Note: the PDK is modified. The flow below ran on ASAP7 with modified .lib files, in which the cells' delays, pin capacitances and power were randomly rescaled. The results are therefore not those of the original ASAP7. The other PDK files (.lef, .gds, wire RC) are unchanged.

File: src/rtl/mem_req_ctrl.sv
// rtl/mem_req_ctrl.sv - valid/ready request/response front-end for a single-port synchronous RAM
module mem_req_ctrl #(
    parameter int ADDR_WIDTH = 8,
    parameter int DATA_WIDTH = 8
) (
    input  logic                  i_w_clk,
    input  logic                  i_w_rst,
    input  logic                  i_w_req_valid,
    output logic                  o_w_req_ready,
    input  logic                  i_w_req_we,
    input  logic [ADDR_WIDTH-1:0] i_w_req_addr,
    input  logic [DATA_WIDTH-1:0] i_w_req_wdata,
    output logic                  o_w_rsp_valid,
    input  logic                  i_w_rsp_ready,
    output logic [DATA_WIDTH-1:0] o_w_rsp_rdata,
    output logic                  o_w_mem_cs,
    output logic                  o_w_mem_we,
    output logic [ADDR_WIDTH-1:0] o_w_mem_addr,
    output logic [DATA_WIDTH-1:0] o_w_mem_wdata,
    input  logic [DATA_WIDTH-1:0] i_w_mem_rdata
);

    // pend_q: a read strobe was issued last cycle, so i_w_mem_rdata carries its data now
    logic                  pend_q, pend_d;
    logic [1:0]            cnt_q, cnt_d;
    logic                  wr_ptr_q, wr_ptr_d;
    logic                  rd_ptr_q, rd_ptr_d;
    logic [DATA_WIDTH-1:0] fifo_q [2];

    logic [1:0] occupancy;
    logic       fifo_empty;
    logic       push;
    logic       pop;

    // Credit check: accept only when every in-flight read already has a buffer slot
    always_comb begin
        fifo_empty    = (cnt_q == 2'd0);
        occupancy     = cnt_q + {1'b0, pend_q};
        o_w_req_ready = !i_w_rst && (occupancy < 2'd2);
        o_w_mem_cs    = i_w_req_valid && o_w_req_ready;
        o_w_mem_we    = i_w_req_we;
        o_w_mem_addr  = i_w_req_addr;
        o_w_mem_wdata = i_w_req_wdata;
    end

    // Response side: FIFO head has priority, otherwise bypass the RAM output directly
    always_comb begin
        o_w_rsp_valid = !fifo_empty || pend_q;
        o_w_rsp_rdata = fifo_empty ? i_w_mem_rdata : fifo_q[rd_ptr_q];
        push          = pend_q && !(fifo_empty && i_w_rsp_ready);
        pop           = !fifo_empty && i_w_rsp_ready;
    end

    // Next-state for pipeline flag, count and pointers
    always_comb begin
        pend_d   = o_w_mem_cs && !i_w_req_we;
        cnt_d    = cnt_q + {1'b0, push} - {1'b0, pop};
        wr_ptr_d = wr_ptr_q ^ push;
        rd_ptr_d = rd_ptr_q ^ pop;
    end

    // Control state; reset discards in-flight and buffered reads
    always_ff @(posedge i_w_clk or posedge i_w_rst) begin
        if (i_w_rst) begin
            pend_q   <= 1'b0;
            cnt_q    <= 2'd0;
            wr_ptr_q <= 1'b0;
            rd_ptr_q <= 1'b0;
        end else begin
            pend_q   <= pend_d;
            cnt_q    <= cnt_d;
            wr_ptr_q <= wr_ptr_d;
            rd_ptr_q <= rd_ptr_d;
        end
    end

    // Data storage needs no reset; validity is tracked by cnt_q
    always_ff @(posedge i_w_clk) begin
        if (push) begin
            fifo_q[wr_ptr_q] <= i_w_mem_rdata;
        end
    end

endmodule

File: config.mk
export PLATFORM = asap7
export DESIGN_NAME = mem_req_ctrl
export DESIGN_NICKNAME = d
export VERILOG_FILES = /design/src/rtl/mem_req_ctrl.sv
export SDC_FILE = /design/constraint.sdc
export NUM_CORES = 1
export LEC_CHECK = 0
export BUFFER_PORTS_ARGS = -buffer_cell BUFx3_ASAP7_75t_R
export CORE_UTILIZATION = 49
export CORNER = TC
export CTS_CLUSTER_SIZE = 28
export DETAILED_ROUTE_END_ITERATION = 16
export PLACE_DENSITY = 0.88
export SYNTH_ARGS = -nofsm -noshare
export SYNTH_HDL_FRONTEND = slang
export SYNTH_SLANG_ARGS = --single-unit
export TC_NLDM_LIB_FILES = /design/modified/asap7sc7p5t_AO_RVT_TT_nldm_211120.lib /design/modified/asap7sc7p5t_INVBUF_RVT_TT_nldm_220122.lib /design/modified/asap7sc7p5t_OA_RVT_TT_nldm_211120.lib /design/modified/asap7sc7p5t_SIMPLE_RVT_TT_nldm_211120.lib /design/modified/asap7sc7p5t_SEQ_RVT_TT_nldm_220123.lib
export TNS_END_PERCENT = 50
File: constraint.sdc
# times in ps, capacitances in fF
create_clock -name i_w_clk -period 170 [get_ports i_w_clk]
set_clock_uncertainty 20 [all_clocks]
set_input_delay 25.5 -clock i_w_clk [delete_from_list [all_inputs] [get_ports i_w_clk]]
set_output_delay 25.5 -clock i_w_clk [all_outputs]
set_load 3 [all_outputs]
File: asap7_excerpts/config.mk
# Excerpt of asap7/config.mk
# A value set with ?= is a default, which the design's own settings replace.
export DONT_USE_CELLS          = *x1p*_ASAP7* *xp*_ASAP7*
export DONT_USE_CELLS          += SDF* ICG*
export PLACE_DENSITY ?= 0.60
export MIN_ROUTING_LAYER       ?= M2
export MIN_CLK_ROUTING_LAYER   ?= M4
export MAX_ROUTING_LAYER       ?= M7
File: asap7_excerpts/tech.lef
# Excerpt of asap7/lef/asap7_tech_1x_201209.lef
LAYER M2
  TYPE ROUTING ;
  DIRECTION HORIZONTAL ;
  WIDTH 0.018 ;
  PITCH 0.045 0.036 ;
END M2
LAYER M3
  TYPE ROUTING ;
  DIRECTION VERTICAL ;
  PITCH 0.036 ;
  WIDTH 0.018 ;
END M3
LAYER M4
  TYPE ROUTING ;
  DIRECTION HORIZONTAL ;
  PITCH 0.048 ;
  WIDTH 0.024 ;
END M4
LAYER M5
  TYPE ROUTING ;
  DIRECTION VERTICAL ;
  PITCH 0.048 ;
  WIDTH 0.024 ;
END M5
LAYER M6
  TYPE ROUTING ;
  DIRECTION HORIZONTAL ;
  PITCH 0.064 ;
  WIDTH 0.032 ;
END M6
LAYER M7
  TYPE ROUTING ;
  DIRECTION VERTICAL ;
  PITCH 0.064 ;
  WIDTH 0.032 ;
  TYPE ROUTING ;
  DIRECTION VERTICAL ;
END M7
# Excerpt of asap7/lef/asap7sc7p5t_28_R_1x_220121a.lef
SITE asap7sc7p5t
  CLASS CORE ;
  SIZE 0.054 BY 0.270 ;
END asap7sc7p5t
File: asap7_excerpts/setRC.tcl
# Excerpt of asap7/setRC.tcl
# kohm/um and fF/um, for estimates until the routed wires are extracted.
set_layer_rc -layer M2 -resistance 4.62311E-02 -capacitance 1.84542E-01
set_layer_rc -layer M3 -resistance 3.63251E-02 -capacitance 1.53955E-01
set_layer_rc -layer M4 -resistance 2.03083E-02 -capacitance 1.89434E-01
set_layer_rc -layer M5 -resistance 1.93005E-02 -capacitance 1.71593E-01
set_layer_rc -layer M6 -resistance 1.18619E-02 -capacitance 1.76146E-01
set_layer_rc -layer M7 -resistance 1.25311E-02 -capacitance 1.47030E-01
set_wire_rc -signal -resistance 3.23151E-02 -capacitance 1.73323E-01
set_wire_rc -clock -resistance 5.13971E-02 -capacitance 1.44549E-01
File: asap7_excerpts/modified/cells.lib
/* modified .lib: these are not the original PDK's values */
/* An excerpt, not the whole library; the values are the modified ones that the flow read. It holds,
   for a selection of cell families, the type with the most instances after synthesis of run 1. Some
   cells of the worst setup path after layout of run 1 are included. Delay tables are given for some
   arcs of that path, cut to the rows and columns near its slews and loads. Of an arc's conditions,
   only those that set its delay on the path are kept. Further tables are examples, with their first
   few index points only. Units and nominal conditions, the same in each file, are given once. Other
   cells, attributes and tables are omitted. */
/* /design/modified/asap7sc7p5t_AO_RVT_TT_nldm_211120.lib (modified) */
library (asap7sc7p5t_AO_RVT_TT_nldm_211120) {
  delay_model : table_lookup;
  capacitive_load_unit (1,ff);
  leakage_power_unit : "1pW";
  time_unit : "1ps";
  voltage_unit : "1V";
  input_threshold_pct_fall : 50;
  input_threshold_pct_rise : 50;
  nom_voltage : 0.7;
  output_threshold_pct_fall : 50;
  output_threshold_pct_rise : 50;
  slew_lower_threshold_pct_fall : 10;
  slew_lower_threshold_pct_rise : 10;
  slew_upper_threshold_pct_fall : 90;
  slew_upper_threshold_pct_rise : 90;
  lu_table_template (delay_template_7x7_x1) {
    variable_1 : input_net_transition;
    variable_2 : total_output_net_capacitance;
  }
  power_lut_template (power_template_7x7_x1) {
    variable_1 : input_transition_time;
    variable_2 : total_output_net_capacitance;
  }
  cell (AO21x1_ASAP7_75t_R) {
    area : 0.08748;
    leakage_power () {
      value : 120.12;
    }
    pin (Y) {
      direction : output;
      function : "(A1 * A2) + (B)";
      internal_power () {
        related_pin : "B";
        when : "(!A1 * !A2)";
        rise_power (power_template_7x7_x1) {
          index_1 ("5, 10");
          index_2 ("0.72, 1.44, 2.88");
          values ( \
            "0.0596325, 0.0620243, 0.0639825", \
            "0.0571781, 0.0594348, 0.061465" \
          );
        }
      }
    }
    pin (A1) {
      direction : input;
      capacitance : 0.695031;
      rise_capacitance : 0.695031;
      fall_capacitance : 0.684349;
    }
    pin (A2) {
      direction : input;
      capacitance : 0.712525;
      rise_capacitance : 0.712525;
      fall_capacitance : 0.712012;
    }
    pin (B) {
      direction : input;
      capacitance : 0.713421;
      rise_capacitance : 0.705637;
      fall_capacitance : 0.713421;
    }
  }
  cell (AO21x2_ASAP7_75t_R) {
    area : 0.10206;
    pin (Y) {
      direction : output;
      function : "(A1 * A2) + (B)";
      timing () {
        related_pin : "B";
        timing_sense : positive_unate;
        timing_type : combinational;
        when : "(!A1 * A2)";
        cell_fall (delay_template_7x7_x1) {
          index_1 ("5, 10, 20");
          index_2 ("1.44, 2.88, 5.76");
          values ( \
            "22.5789, 25.6799, 30.8012", \
            "23.7003, 26.8, 31.9197", \
            "25.9786, 29.0997, 34.2216" \
          );
        }
      }
    }
    pin (A1) {
      direction : input;
      capacitance : 0.695424;
      rise_capacitance : 0.695424;
      fall_capacitance : 0.685957;
    }
    pin (A2) {
      direction : input;
      capacitance : 0.71475;
      rise_capacitance : 0.71475;
      fall_capacitance : 0.714247;
    }
    pin (B) {
      direction : input;
      capacitance : 0.715558;
      rise_capacitance : 0.706507;
      fall_capacitance : 0.715558;
    }
  }
}
/* /design/modified/asap7sc7p5t_INVBUF_RVT_TT_nldm_220122.lib (modified) */
library (asap7sc7p5t_INVBUF_RVT_TT_nldm_211120) {
  lu_table_template (delay_template_7x7_x1) {
    variable_1 : input_net_transition;
    variable_2 : total_output_net_capacitance;
  }
  power_lut_template (power_template_7x7_x1) {
    variable_1 : input_transition_time;
    variable_2 : total_output_net_capacitance;
  }
  cell (BUFx2_ASAP7_75t_R) {
    area : 0.0729;
    leakage_power () {
      value : 147.34;
    }
    pin (Y) {
      direction : output;
      function : "A";
      internal_power () {
        related_pin : "A";
        rise_power (power_template_7x7_x1) {
          index_1 ("5, 10, 20");
          index_2 ("1.44, 2.88");
          values ( \
            "0.189434, 0.198493", \
            "0.185461, 0.193768", \
            "0.177191, 0.182494" \
          );
        }
      }
    }
    pin (A) {
      direction : input;
      capacitance : 0.635792;
      rise_capacitance : 0.635792;
      fall_capacitance : 0.635734;
    }
  }
  cell (BUFx6f_ASAP7_75t_R) {
    area : 0.1458;
    pin (Y) {
      direction : output;
      function : "A";
      timing () {
        related_pin : "A";
        timing_sense : positive_unate;
        timing_type : combinational;
        cell_rise (delay_template_7x7_x1) {
          index_1 ("10, 20, 40");
          index_2 ("11.52, 23.04");
          values ( \
            "20.0926, 27.0062", \
            "22.9446, 29.852", \
            "27.386, 34.3279" \
          );
        }
      }
    }
    pin (A) {
      direction : input;
      capacitance : 1.43142;
      rise_capacitance : 1.43001;
      fall_capacitance : 1.43142;
    }
  }
  cell (INVx1_ASAP7_75t_R) {
    area : 0.04374;
    leakage_power () {
      value : 81.8541;
    }
    pin (Y) {
      direction : output;
      function : "!A";
      timing () {
        related_pin : "A";
        timing_sense : negative_unate;
        timing_type : combinational;
        cell_rise (delay_template_7x7_x1) {
          index_1 ("5, 10");
          index_2 ("0.72, 1.44");
          values ( \
            "4.42058, 6.2984", \
            "5.56759, 7.43418" \
          );
        }
      }
    }
    pin (A) {
      direction : input;
      capacitance : 0.762511;
      rise_capacitance : 0.762511;
      fall_capacitance : 0.762166;
    }
  }
}
/* /design/modified/asap7sc7p5t_OA_RVT_TT_nldm_211120.lib (modified) */
library (asap7sc7p5t_OA_RVT_TT_nldm_211120) {
  lu_table_template (delay_template_7x7_x1) {
    variable_1 : input_net_transition;
    variable_2 : total_output_net_capacitance;
  }
  cell (OA211x2_ASAP7_75t_R) {
    area : 0.11664;
    leakage_power () {
      value : 144.186;
    }
    pin (Y) {
      direction : output;
      function : "(A1 * B * C) + (A2 * B * C)";
      timing () {
        related_pin : "C";
        timing_sense : positive_unate;
        timing_type : combinational;
        when : "(A1 * A2 * B)";
        cell_fall (delay_template_7x7_x1) {
          index_1 ("5, 10, 20");
          index_2 ("1.44, 2.88, 5.76");
          values ( \
            "31.4549, 34.9016, 40.3883", \
            "32.8507, 36.3174, 41.7915", \
            "35.7884, 39.2514, 44.7001" \
          );
        }
      }
    }
    pin (A1) {
      direction : input;
      capacitance : 0.580829;
      rise_capacitance : 0.574916;
      fall_capacitance : 0.580829;
    }
    pin (A2) {
      direction : input;
      capacitance : 0.615121;
      rise_capacitance : 0.614815;
      fall_capacitance : 0.615121;
    }
    pin (B) {
      direction : input;
      capacitance : 0.468636;
      rise_capacitance : 0.468636;
      fall_capacitance : 0.461183;
    }
    pin (C) {
      direction : input;
      capacitance : 0.4813;
      rise_capacitance : 0.4813;
      fall_capacitance : 0.471069;
    }
  }
}
/* /design/modified/asap7sc7p5t_SIMPLE_RVT_TT_nldm_211120.lib (modified) */
library (asap7sc7p5t_SIMPLE_RVT_TT_nldm_211120) {
  lu_table_template (delay_template_7x7_x1) {
    variable_1 : input_net_transition;
    variable_2 : total_output_net_capacitance;
  }
  cell (AND3x1_ASAP7_75t_R) {
    area : 0.08748;
    leakage_power () {
      value : 92.6992;
    }
    pin (Y) {
      direction : output;
      function : "(A * B * C)";
      timing () {
        related_pin : "A";
        timing_sense : positive_unate;
        timing_type : combinational;
        cell_rise (delay_template_7x7_x1) {
          index_1 ("5, 10, 20");
          index_2 ("0.72, 1.44, 2.88");
          values ( \
            "19.2748, 22.6033, 28.2957", \
            "20.4151, 23.7853, 29.4122", \
            "22.9373, 26.2105, 31.893" \
          );
        }
      }
    }
    pin (A) {
      direction : input;
      capacitance : 0.743091;
      rise_capacitance : 0.742269;
      fall_capacitance : 0.743091;
    }
    pin (B) {
      direction : input;
      capacitance : 0.696799;
      rise_capacitance : 0.696799;
      fall_capacitance : 0.681787;
    }
    pin (C) {
      direction : input;
      capacitance : 0.695885;
      rise_capacitance : 0.695885;
      fall_capacitance : 0.679489;
    }
  }
  cell (NAND2x1_ASAP7_75t_R) {
    area : 0.08748;
    leakage_power () {
      value : 97.622;
    }
    pin (Y) {
      direction : output;
      function : "(!A) + (!B)";
      timing () {
        related_pin : "A";
        timing_sense : negative_unate;
        timing_type : combinational;
        cell_fall (delay_template_7x7_x1) {
          index_1 ("10, 20, 40");
          index_2 ("0.72, 1.44, 2.88");
          values ( \
            "5.02303, 6.23614, 8.61156", \
            "6.06292, 7.49031, 10.025", \
            "7.53677, 9.29619, 12.259" \
          );
        }
      }
    }
    pin (A) {
      direction : input;
      capacitance : 1.0892;
      rise_capacitance : 1.0892;
      fall_capacitance : 1.04937;
    }
    pin (B) {
      direction : input;
      capacitance : 1.08936;
      rise_capacitance : 1.08773;
      fall_capacitance : 1.08936;
    }
  }
  cell (NOR2x1_ASAP7_75t_R) {
    area : 0.08748;
    leakage_power () {
      value : 74.6771;
    }
    pin (Y) {
      direction : output;
      function : "(!A * !B)";
      timing () {
        related_pin : "A";
        timing_sense : negative_unate;
        timing_type : combinational;
        cell_rise (delay_template_7x7_x1) {
          index_1 ("5, 10, 20");
          index_2 ("0.72, 1.44, 2.88");
          values ( \
            "5.12787, 6.67802, 9.73183", \
            "5.95863, 7.52101, 10.5907", \
            "7.27763, 9.01616, 12.1023" \
          );
        }
      }
    }
    pin (A) {
      direction : input;
      capacitance : 1.46199;
      rise_capacitance : 1.40706;
      fall_capacitance : 1.46199;
    }
    pin (B) {
      direction : input;
      capacitance : 1.48508;
      rise_capacitance : 1.48508;
      fall_capacitance : 1.48148;
    }
  }
  cell (OR4x1_ASAP7_75t_R) {
    area : 0.10206;
    leakage_power () {
      value : 79.0559;
    }
    pin (Y) {
      direction : output;
      function : "(A) + (B) + (C) + (D)";
      timing () {
        related_pin : "A";
        timing_sense : positive_unate;
        timing_type : combinational;
        cell_rise (delay_template_7x7_x1) {
          index_1 ("5, 10");
          index_2 ("0.72, 1.44");
          values ( \
            "7.01818, 8.61234", \
            "7.89953, 9.48615" \
          );
        }
      }
    }
    pin (A) {
      direction : input;
      capacitance : 0.625984;
      rise_capacitance : 0.625984;
      fall_capacitance : 0.622123;
    }
    pin (B) {
      direction : input;
      capacitance : 0.579448;
      rise_capacitance : 0.568128;
      fall_capacitance : 0.579448;
    }
    pin (C) {
      direction : input;
      capacitance : 0.575166;
      rise_capacitance : 0.56388;
      fall_capacitance : 0.575166;
    }
    pin (D) {
      direction : input;
      capacitance : 0.595594;
      rise_capacitance : 0.582532;
      fall_capacitance : 0.595594;
    }
  }
  cell (TIEHIx1_ASAP7_75t_R) {
    area : 0.04374;
    leakage_power () {
      value : 1.10481;
    }
    pin (H) {
      direction : output;
      function : "1";
    }
  }
  cell (XNOR2x2_ASAP7_75t_R) {
    area : 0.16038;
    leakage_power () {
      value : 376.094;
    }
    pin (Y) {
      direction : output;
      function : "(A * B) + (!A * !B)";
      timing () {
        related_pin : "A";
        timing_sense : positive_unate;
        timing_type : combinational;
        when : "B";
        cell_rise (delay_template_7x7_x1) {
          index_1 ("5, 10, 20");
          index_2 ("1.44, 2.88");
          values ( \
            "11.8424, 13.8409", \
            "12.4668, 14.4651", \
            "13.6825, 15.6742" \
          );
        }
      }
    }
    pin (A) {
      direction : input;
      capacitance : 1.37144;
      rise_capacitance : 1.36543;
      fall_capacitance : 1.37144;
    }
    pin (B) {
      direction : input;
      capacitance : 1.32589;
      rise_capacitance : 1.32589;
      fall_capacitance : 1.17844;
    }
  }
}
/* /design/modified/asap7sc7p5t_SEQ_RVT_TT_nldm_220123.lib (modified) */
library (asap7sc7p5t_SEQ_RVT_TT_nldm_220123) {
  lu_table_template (delay_template_7x7) {
    variable_1 : input_net_transition;
    variable_2 : total_output_net_capacitance;
  }
  power_lut_template (passive_power_template_7x1) {
    variable_1 : input_transition_time;
  }
  cell (DFFASRHQNx1_ASAP7_75t_R) {
    area : 0.37908;
    pin (QN) {
      direction : output;
      function : "IQN";
      timing () {
        related_pin : "CLK";
        timing_sense : non_unate;
        timing_type : rising_edge;
        cell_rise (delay_template_7x7) {
          index_1 ("20, 40, 80");
          index_2 ("0.72, 1.44, 2.88");
          values ( \
            "32.1287, 35.0939, 39.9535", \
            "35.3088, 38.265, 43.1308", \
            "39.8085, 42.7694, 47.6352" \
          );
        }
      }
    }
    pin (CLK) {
      direction : input;
      capacitance : 0.583253;
      rise_capacitance : 0.583253;
      fall_capacitance : 0.580981;
    }
    pin (D) {
      direction : input;
      capacitance : 0.707716;
      rise_capacitance : 0.707716;
      fall_capacitance : 0.704031;
    }
    pin (RESETN) {
      direction : input;
      capacitance : 0.932135;
      rise_capacitance : 0.932135;
      fall_capacitance : 0.929028;
    }
    pin (SETN) {
      direction : input;
      capacitance : 1.36011;
      rise_capacitance : 1.35732;
      fall_capacitance : 1.36011;
    }
    ff (IQN,IQNN) {
      clear : "!SETN";
      clocked_on : "CLK";
      next_state : "!D";
      preset : "!RESETN";
    }
  }
  cell (DFFHQNx1_ASAP7_75t_R) {
    area : 0.2916;
    leakage_power () {
      value : 344.606;
    }
    pin (QN) {
      direction : output;
      function : "IQN";
    }
    pin (CLK) {
      direction : input;
      capacitance : 0.598167;
      rise_capacitance : 0.597828;
      fall_capacitance : 0.598167;
      internal_power () {
        when : "(!D * !QN)";
        fall_power (passive_power_template_7x1) {
          index_1 ("5, 10, 20");
          values ( \
            "0.568099, 0.564701, 0.558861" \
          );
        }
      }
    }
    pin (D) {
      direction : input;
      capacitance : 0.704116;
      rise_capacitance : 0.704116;
      fall_capacitance : 0.70019;
    }
    ff (IQN,IQNN) {
      clocked_on : "CLK";
      next_state : "!D";
    }
  }
}
(results with the modified .lib)
Use of the excerpt's cells after synthesis of run 1
{"cell": "INVx1", "count": 21, "area_um2": 0.919}
{"cell": "BUFx2", "count": 19, "area_um2": 1.385}
{"cell": "AO21x1", "count": 17, "area_um2": 1.487}
{"cell": "DFFHQNx1", "count": 16, "area_um2": 4.666}
{"cell": "NAND2x1", "count": 11, "area_um2": 0.962}
{"cell": "AND3x1", "count": 10, "area_um2": 0.875}
{"cell": "OA211x2", "count": 9, "area_um2": 1.050}
{"cell": "OR4x1", "count": 8, "area_um2": 0.816}
{"cell": "BUFx6f", "count": 6, "area_um2": 0.875}
{"cell": "DFFASRHQNx1", "count": 5, "area_um2": 1.895}
{"cell": "XNOR2x2", "count": 1, "area_um2": 0.160}
{"cell": "NOR2x1", "count": 1, "area_um2": 0.087}
{"cell": "TIEHIx1", "count": 1, "area_um2": 0.044}
{"cell": "types not in the excerpt (10)", "count": 24, "area_um2": 2.639}
{"cell": "total", "count": 149, "area_um2": 17.860}

Worst setup path after layout of run 1, arc by arc
Extracted parasitics: loads include the wires, and delays are computed at the effective capacitance, not at the whole load.
{"block": "layout_launch", "path_kind": "reg-to-output", "launch_clock_arrival_ps": 43.0}
{"cell": "DFFASRHQNx1", "arc": "CLK -> QN", "edges": "rise -> rise", "input_wire_delay_ps": 0.0, "input_slew_ps": 35.4, "load_cap_fF": 1.56, "arc_delay_ps": 37.9}
{"cell": "BUFx6f", "arc": "A -> Y", "edges": "rise -> rise", "input_wire_delay_ps": 0.1, "input_slew_ps": 15.7, "load_cap_fF": 16.00, "arc_delay_ps": 22.3}
{"cell": "NAND2x1", "arc": "A -> Y", "edges": "rise -> fall", "input_wire_delay_ps": 4.4, "input_slew_ps": 29.5, "load_cap_fF": 0.58, "arc_delay_ps": 6.5}
{"cell": "OA211x2", "arc": "C -> Y", "edges": "fall -> fall", "input_wire_delay_ps": 0.0, "input_slew_ps": 5.6, "load_cap_fF": 0.80, "arc_delay_ps": 30.1}
{"cell": "AO21x2", "arc": "B -> Y", "edges": "fall -> fall", "input_wire_delay_ps": 0.1, "input_slew_ps": 11.2, "load_cap_fF": 1.45, "arc_delay_ps": 24.0}
{"cell": "BUFx6f", "arc": "A -> Y", "edges": "fall -> fall", "input_wire_delay_ps": 0.1, "input_slew_ps": 10.1, "load_cap_fF": 3.25, "arc_delay_ps": 15.5}
{"block": "layout_path_end", "arrival_time_ps": 184.3, "t_required_ps": 124.5, "slack_ps": -59.8}

(results with the modified .lib)
==> impl_metrics.env, run 1 <==
export IMPL_area_growth_pct=35.8
export IMPL_synth_area_leaders="DFFHQNx1 (26%), DFFASRHQNx1 (11%), AO21x1 (8.3%)"
export IMPL_power_mw=0.647
export IMPL_p_leak_nw=25.3
export IMPL_crit_chain="BUFx6f > NAND2x1 > OA211x2 > AO21x2 > BUFx6f"
export IMPL_ys_flop_type="DFFHQNx1"
export IMPL_cts_clk_slew_worst_paths_ps=35
export IMPL_slowest_stage="DFFASRHQNx1"
export IMPL_die_y_um=8.04
export IMPL_grt_max_degree=18
export IMPL_yosysMostFrequentCell="INVx1"
export IMPL_place_area_um2=20.4
export IMPL_vias=1364
export IMPL_placed_cells=206
export IMPL_grt_busiest_layer="M3"
export IMPL_routed_wl_um=372
export IMPL_yosysTopAreaCell="DFFHQNx1"
export IMPL_rsz0062_at_grt="yes"
export IMPL_ys_seq_elements=21
export IMPL_powerDensity_mw_per_mm2=26700
export IMPL_synthAdderAreaFrac=0
export IMPL_die_area_um2=64.6
export IMPL_drv_cap=0
export IMPL_finalCritPeriodShare=1.35
export IMPL_core_area_um2=35.6
export IMPL_drt_iter0_drc=34
export IMPL_grt_pass1_wl_um=601
export IMPL_place_ws_ps=-13.0
export IMPL_synth_compound_area_share=0.231
export IMPL_clock_root_buffer="BUFx2"
export IMPL_netlist_cell_type_count=23
export IMPL_finalWorstSetupSlack_ps=-59.8
export IMPL_status="finished, violations left"
export IMPL_fin_crit_ps=230
export IMPL_cts_htree_levels=1
export IMPL_criticalPathCategory="flop to output port"
export IMPL_synthCells=149
export IMPL_fp_dieW_um=8.04
export IMPL_synth_common_cells="INVx1 (21), BUFx2 (19), AO21x1 (17), DFFHQNx1 (16), NAND2x1 (11)"
export IMPL_cp_start_kind="flop"
export IMPL_violations="setup timing"
export IMPL_critPathCaptureType="output port"
export IMPL_maxSlewViolCount=0
export IMPL_route_antenna_remaining_nets=0
export IMPL_clock_sinks=21
export IMPL_clock_path_buffers=2
export IMPL_via_per_inst=5.76
export IMPL_gp_congestion=0.503
export IMPL_cp_arrival_ps=184
export IMPL_clk_insertion_delay_late_ps=43
export IMPL_cp_slowest_stage_delay_ps=38
export IMPL_cp_common_cell="BUFx6f"
export IMPL_dp_hpwl_um=250
export IMPL_synthSimpleGateAreaFrac=0.203
export IMPL_netlist_area_um2=17.9
export IMPL_vdd_drop_max_mv=9.48
export IMPL_yosys_area_top_type_share=0.261
export IMPL_hold_path_class="input pin to flop"
export IMPL_cts_tree="built"
export IMPL_row_count=22
export IMPL_slew_headroom=0.864
export IMPL_num_antenna_cells=0
export IMPL_avgSynthCellArea_um2=0.120
export IMPL_hold_violations=0
export IMPL_tns_ps=-692
export IMPL_grt_pass1_vias=1307
export IMPL_drc=0
export IMPL_synth_warnings=1
export IMPL_use_m2=0.148
export IMPL_synth_xor_area_share=0.0180
export IMPL_max_freq_mhz=4350
export IMPL_num_nets_final=223
export IMPL_cts_buffers=3
export IMPL_dr_pass1_iters=4
export IMPL_final_area_um2=24.2
export IMPL_ios=57
export IMPL_drive_above_1_share=0.534
export IMPL_setup_viol=30
export IMPL_overflow=0
export IMPL_async_flop_share=0.238
export IMPL_critPathRequiredTime_ps=125
export IMPL_use_m3=0.151
export IMPL_track_usage=0.0715
export IMPL_start_util=0.502
export IMPL_crit_fanout=17
export IMPL_final_cells=237
export IMPL_tightest_slew_ps=43.5
export IMPL_post_drt_wl_per_cell_um=1.57
export IMPL_grtUsagem4=0.0183
export IMPL_synth_comb_area_leader="compound AO/OA/AOI/OAI gates"
export IMPL_ys_seq_area_frac=0.367
export IMPL_port_buffers=24
## power by group
group / switching, mW / total, mW / internal [mW]
registers: 0.0402 / 0.282 / 0.241
logic: 0.145 / 0.282 / 0.136
clock network: 0.0527 / 0.0841 / 0.0314
## placed cells by master, fill, tap and decap left out, drive strengths merged
| master | n |
|---|---|
| BUF | 65 |
| INV | 21 |
| AO21 | 17 |
| DFFHQN | 16 |
| AND3 | 12 |
| NAND2 | 11 |
| OA211 | 9 |
| OR4 | 8 |
| OA21 | 7 |
| DFFASRHQN | 5 |
| TIEHI | 5 |
| AND2 | 4 |
| OAI21 | 3 |
| AOI21 | 2 |
| OR3 | 2 |
| XOR2 | 1 |
| OA22 | 1 |
| NAND3 | 1 |
| NOR2 | 1 |
| XNOR2 | 1 |
| OAI22 | 1 |
## timing repair
item,in CTS,in global routing
cloned,0,1
pin swaps,13,18
gates resized for setup,17,10
endpoints found under the setup margin,27,30
setup buffers,5,4
hold buffers,17,0
hold endpoints to repair,24,0
## final timing paths
check,startpoint,endpoint,slack (ps),cells past startpoint
setup / recovery,rd_ptr_q$_DFF_PP0_,o_w_rsp_rdata[2],-60,5
hold / removal,i_w_req_we,pend_q$_DFF_PP0_,7,5
setup reg to reg,cnt_q[0]$_DFF_PP0_,cnt_q[1]$_DFF_PP0_,-8,5
hold reg to reg,fifo_q[0][0]$_DFFE_PP_,fifo_q[0][0]$_DFFE_PP_,12,1
max in group asynchronous,i_w_rst,rd_ptr_q$_DFF_PP0_,105,5
min in group asynchronous,i_w_rst,cnt_q[0]$_DFF_PP0_,10,5
## worst max-delay path, delay by kind of cell, from the launching register on
kind	cells	cell delay, ps
AO/OA/AOI/OAI	2	54
buffers and inverters	2	38
flip-flops	1	38
AND/OR/NAND/NOR	1	6
## layer usage
layer  routed length (um)  up-vias
M4                     31       42
M3                    190       70
M6                      0        0
M1                      -      563
M7                      0        -
M5                     20        4
M2                    128      685
## registers in the layout (all words and copies together) (netlist names)
name and cells:
cnt_q 2, fifo_q 16, pend_q 1, rd_ptr_q 1
wr_ptr_q 1
## stage by stage
step | hold slack (ps) | utilization
6_report | 6.92 | 0.681
5_1_grt | 4.20 | 0.681
4_1_cts | 4.30 | 0.654
3_5_place_dp | 12.7 | 0.572
3_3_place_gp | 12.5 | 0.572
2_1_floorplan | 2.92 | -
## logic make-up (layout without fill, tap and decap cells)
group,count (synthesis),after routing
XOR/XNOR,2,2
AND/OR/NAND/NOR,39,39
buffers and inverters,46,86
other,1,5
flip-flops,21,21
AO/OA/AOI/OAI,40,40
## final cells by class
cell class,count,area [um^2]
Clock buffer,4,0.321
Tie cell,5,0.219
Tap cell,44,1.28
Fill cell,165,11.4
Sequential cell,21,6.56
Timing Repair Buffer,61,6.17
Multi-Input combinational cell,81,8.78
Inverter,21,0.919
No activity file was read; power rests on OpenSTA's default activity.
==> inputs of run 2 (changes only) <==
Settings changed: CORE_UTILIZATION 49 to 53, PLACE_DENSITY 0.88 to 0.93.
Clock period 170 ps to 273 ps, I/O delays scaled along.
(results with the modified .lib)
==> run 2 against run 1 <==
  * The flow now finishes without violations
  * Clock-buffer cell count unchanged
  * Sequential power decreased by 33%
  * Cell count decreased by 13%
==> impl_metrics.env, run 2 (synthesis gave the netlist of run 1 again) <==
export IMPL_top_register="fifo_q"
export IMPL_die_y_um=7.81
export IMPL_seq_area_um2=6.56
export IMPL_critPathRequiredTime_ps=212
export IMPL_largest_reg_flops=16
export IMPL_clock_root_buffer="BUFx2"
export IMPL_cts_htree_levels=1
export IMPL_drv_cap=0
export IMPL_hold_start="i_w_mem_rdata[1]"
export IMPL_post_drt_wl_per_cell_um=1.61
export IMPL_cp_start_kind="flop"
export IMPL_maxSlewViolCount=0
export IMPL_max_freq_mhz=3780
export IMPL_num_nets_final=194
export IMPL_fp_dieW_um=7.81
export IMPL_hold_path_class="input pin to flop"
export IMPL_rrSetupSlack_ps=52
export IMPL_timing_rr_start="cnt_q[0]$_DFF_PP0_"
export IMPL_n_fill_cell=161
export IMPL_clk_insertion_delay_late_ps=44
export IMPL_cts_clk_slew_worst_paths_ps=36
export IMPL_finalCritPeriodShare=0.968
export IMPL_drt_iter0_drc=25
export IMPL_area_growth_pct=12.2
export IMPL_fin_crit_ps=264
export IMPL_die_area_um2=60.9
export IMPL_endpoint="o_w_rsp_rdata[6]"
export IMPL_p_int_mw=0.226
export IMPL_layout_cells_most_common="BUFx3"
export IMPL_core_area_um2=32.8
export IMPL_track_usage=0.0705
export IMPL_via_per_inst=6.24
export IMPL_hold_violations=0
export IMPL_clock_path_buffers=2
export IMPL_r2r_cells=5
export IMPL_cp_arrival_ps=203
export IMPL_clkPwrFrac=0.144
export IMPL_grt_pass1_vias=1246
export IMPL_vias=1285
export IMPL_dp_hpwl_um=249
export IMPL_final_cell_mix="BUFx3 (27), INVx1 (21), AO21x1 (17)"
export IMPL_slew_headroom=0.706
export IMPL_status="complete, no violations"
export IMPL_cts_buffers=3
export IMPL_rsz0062_at_grt="no"
export IMPL_crit_fanout=10
export IMPL_tns_ps=0
export IMPL_finalWorstSetupSlack_ps=8.64
export IMPL_holdWs_ps=7.87
export IMPL_drive_above_1_share=0.372
export IMPL_num_antenna_cells=0
export IMPL_cts_tree="built"
export IMPL_p_comb_frac=0.339
export IMPL_clock_sinks=21
export IMPL_criticalPathCategory="flop to output port"
export IMPL_seqPwrFrac=0.517
export IMPL_critPathCaptureType="output port"
export IMPL_grt_max_degree=18
export IMPL_powerDensity_mw_per_mm2=18100
export IMPL_p_leak_nw=18.6
export IMPL_route_antenna_remaining_nets=0
export IMPL_gp_congestion=0.497
export IMPL_multi_input_area_um2=8.08
export IMPL_p_sw_mw=0.137
export IMPL_start_util=0.545
export IMPL_row_count=21
export IMPL_drc=0
export IMPL_setup_viol=0
export IMPL_p_sw_frac=0.378
export IMPL_dr_pass1_iters=2
export IMPL_overflow=0
export IMPL_tightest_slew_ps=94.0
export IMPL_port_buffers=24
export IMPL_r2r_end="fifo_q[0][7]$_DFFE_PP_"
export IMPL_vdd_drop_max_mv=12.6
export IMPL_crit_start="cnt_q[1]$_DFF_PP0_"
export IMPL_place_ws_ps=50.2
export IMPL_routed_wl_um=331
export IMPL_ios=57
export IMPL_grt_pass1_wl_um=536
export IMPL_reg_largest_list="fifo_q x16, cnt_q x2"
[run 2: changes by cell type in the layout (fill, tap and decap cells not counted), moves of 8 or more]
cell and change:
AO21x1 +8, BUFx2 -12, AO21x2 -8, BUFx6f -15
[run 2: timing repair]
action / 4_1_cts / 5_1_grt
setup buffers: 2 / 0
endpoints found under the hold margin: 7 / 5
resized for setup: 0 / 0
endpoints found under the setup margin: 1 / 0
hold buffers: 4 / 1
[run 2: critical path: stages (launching register included)]
cell	delay, ps
DFFASRHQNx1	63
NAND2x1	20
OA211x2	35
AO21x1	20
BUFx3	18
[run 2: area by class of cell]
cell class	instances	area share
Multi-Input combinational cell	81	0.403
Tap cell	42	0.0611
Sequential cell	21	0.327
Inverter	21	0.0458
Tie cell	5	0.0109
Clock buffer	4	0.0160
Timing Repair Buffer	32	0.136
[run 2: layer usage]
| layer | up-vias | track usage | share of wire | wire length [um] |
|---|---|---|---|---|
| M7 | - | 0 | 0 | 0 |
| M6 | 0 | 0.00214 | 0 | 0 |
| M5 | 4 | 0.0303 | 0.060 | 20 |
| M4 | 41 | 0.0382 | 0.13 | 43 |
| M3 | 72 | 0.142 | 0.48 | 158 |
| M2 | 662 | 0.136 | 0.33 | 108 |
| M1 | 506 | - | - | - |
[run 2: power groups by stage]
stage               registers [mW]  logic, mW  clock network (mW)
floorplan                    0.176      0.130                   0
global placement             0.193      0.116                   0
detailed placement           0.194      0.119                   0
CTS                          0.188      0.123              0.0526
global route                 0.191      0.129              0.0545
finish                       0.188      0.123              0.0522
[run 2: stage by stage]
stage / util / area [um^2] / instances / power [mW]
global placement: 0.586 / 19.2 / 195 / 0.309
detailed placement: 0.586 / 19.2 / 195 / 0.312
finish: 0.612 / 20.0 / 206 / 0.363
global route: 0.612 / 20.0 / 206 / 0.375
CTS: 0.610 / 20.0 / 205 / 0.363
floorplan: - / 18.0 / 153 / 0.306
[run 2: worst min path at each step]
stage | end | cells after the start
final | fifo_q[1][1]$_DFFE_PP_ | 3
after global routing | pend_q$_DFF_PP0_ | 4
after CTS | wr_ptr_q$_DFF_PP0_ | 3
after detailed placement | fifo_q[0][0]$_DFFE_PP_ | 1
after global placement | fifo_q[0][0]$_DFFE_PP_ | 1
after floorplan | fifo_q[0][0]$_DFFE_PP_ | 1
==> inputs of run 3 (changes only) <==
Settings changed: CORE_UTILIZATION 53 to 49, PLACE_DENSITY 0.93 to 0.88.
Clock period 273 ps to 300 ps, I/O delays scaled along.
(results with the modified .lib)
==> run 3 against run 2 <==
  * Critical path type unchanged
  * Routed wire length rose by 5.4%
  * Via count barely moved
  * Critical endpoint is now o_w_rsp_rdata[3]
  * Final area fell by 1.5%
  * Sequential power fell by 8%
  * First-iteration DRC count rose by 88%
  * Largest power group unchanged
==> impl_metrics.env, run 3 (synthesis gave the netlist of run 1 again) <==
export IMPL_wl_m2_um=109
export IMPL_dp_hpwl_um=263
export IMPL_crit_fanout=12
export IMPL_die_y_um=8.04
export IMPL_vias=1286
export IMPL_port_buffers=24
export IMPL_drv_cap=0
export IMPL_m4WireLength_um=45
export IMPL_drive_above_1_share=0.356
export IMPL_cts_clk_slew_worst_paths_ps=42
export IMPL_clock_path_buffers=2
export IMPL_tightest_slew_ps=93.2
export IMPL_finalCritPeriodShare=0.934
export IMPL_cp_slowest_stage_delay_ps=68
export IMPL_cp_arrival_ps=215
export IMPL_clock_sinks=21
export IMPL_hold_path_class="input pin to async pin"
export IMPL_dr_wl_m3_um=170
export IMPL_num_nets_final=190
export IMPL_crit_chain="NAND2x1 > OA211x2 > AO21x1 > BUFx3"
export IMPL_r2r_cells=3
export IMPL_tns_ps=0
export IMPL_rsz0062_at_grt="no"
export IMPL_p_leak_nw=18.0
export IMPL_drt_iter0_drc=47
export IMPL_reg_largest_list="fifo_q x16, cnt_q x2"
export IMPL_cts_buffers=3
export IMPL_drc=0
export IMPL_die_area_um2=64.6
export IMPL_grt_pass1_vias=1219
export IMPL_fin_crit_ps=280
export IMPL_final_area_um2=19.7
export IMPL_final_cell_mix="BUFx3 (24), INVx1 (21), AO21x1 (17)"
export IMPL_top_register="fifo_q"
export IMPL_holdWs_ps=0.604
export IMPL_fp_dieW_um=8.04
export IMPL_critPathCaptureType="output port"
export IMPL_dr_pass1_iters=3
export IMPL_powerDensity_mw_per_mm2=16600
export IMPL_timing_rr_start="cnt_q[0]$_DFF_PP0_"
export IMPL_cts_htree_levels=1
export IMPL_rrSetupSlack_ps=94
export IMPL_slowest_stage="DFFASRHQNx1"
export IMPL_grt_pass1_wl_um=552
export IMPL_routed_wl_um=349
export IMPL_layout_cells_most_common="BUFx3"
export IMPL_num_antenna_cells=0
export IMPL_hold_violations=0
export IMPL_clk_insertion_delay_late_ps=46
export IMPL_area_growth_pct=10.5
export IMPL_slew_headroom=0.709
export IMPL_clock_root_buffer="BUFx2"
export IMPL_largest_reg_flops=16
export IMPL_start_util=0.502
export IMPL_track_usage=0.0675
export IMPL_overflow=0
export IMPL_row_count=22
export IMPL_place_area_um2=19.2
export IMPL_r2r_end="fifo_q[0][1]$_DFFE_PP_"
export IMPL_status="complete, no violations"
export IMPL_route_antenna_remaining_nets=0
export IMPL_setup_viol=0
export IMPL_crit_start="cnt_q[0]$_DFF_PP0_"
export IMPL_ios=57
export IMPL_vdd_drop_max_mv=4.72
export IMPL_grt_max_degree=18
export IMPL_critPathRequiredTime_ps=235
export IMPL_max_freq_mhz=3570
export IMPL_gp_congestion=0.511
export IMPL_maxSlewViolCount=0
export IMPL_post_drt_wl_per_cell_um=1.71
export IMPL_cp_start_kind="flop"
export IMPL_via_per_inst=6.30
export IMPL_criticalPathCategory="flop to output port"
export IMPL_cts_tree="built"
export IMPL_core_area_um2=35.6
[run 3: cell count changes in the layout (fill, tap and decap cells not counted), sizes merged]
cell,change
BUF,-5
INV,+1
[run 3: layout make-up]
cell class              count  area (um^2)
clock buffers               3        0.219
clock inverters             1       0.0729
fillers                   191         15.9
inverters                  21        0.919
multi-input cells          81         8.08
flip-flops and latches     21         6.56
well taps                  44         1.28
tie cells                   5        0.219
repair buffers             28         2.39
[run 3: report_power, final]
group	switching [mW]	internal [mW]
Combinational	0.0596	0.0495
Sequential	0.0365	0.137
Clock	0.0329	0.0124
[run 3: worst max-delay path, delay by kind of cell (launching register included)]
family | cells | cell delay [ps]
buffers and inverters | 1 | 18
AOI/OAI and AO/OA | 2 | 57
and+or+nand+nor | 1 | 24
DFF | 1 | 68
[run 3: worst max path at each step]
stage / end / slack, ps / cells after the start
floorplan: o_w_rsp_rdata[0] / 103 / 4
global placement: o_w_rsp_rdata[2] / 78 / 4
detailed placement: o_w_rsp_rdata[6] / 73 / 4
CTS: o_w_rsp_rdata[1] / 20 / 4
global route: o_w_rsp_rdata[6] / 12 / 4
finish: o_w_rsp_rdata[3] / 20 / 4
[run 3: repair_timing]
action                    in CTS  in global routing
setup buffers                  0                  0
hold buffers                   3                  1
hold endpoints to repair       6                  1
gates resized for setup        0                  0
[run 3: metal layers]
layer  up-vias  GRT usage
M1         498          -
M2         652      0.122
M3          87      0.140
M4          43     0.0365
M5           6     0.0311
M6           0    0.00299
M7           -          0
[run 3: through the flow]
| stage | power [mW] | worst slack (ps) | std cells | utilization |
|---|---|---|---|---|
| after floorplan | 0.278 | 103 | 153 | - |
| after global placement | 0.281 | 77.5 | 196 | 0.538 |
| after detailed placement | 0.286 | 73.4 | 196 | 0.538 |
| after CTS | 0.328 | 20.2 | 203 | 0.552 |
| after global routing | 0.338 | 12.0 | 204 | 0.554 |
| final | 0.328 | 19.9 | 204 | 0.554 |
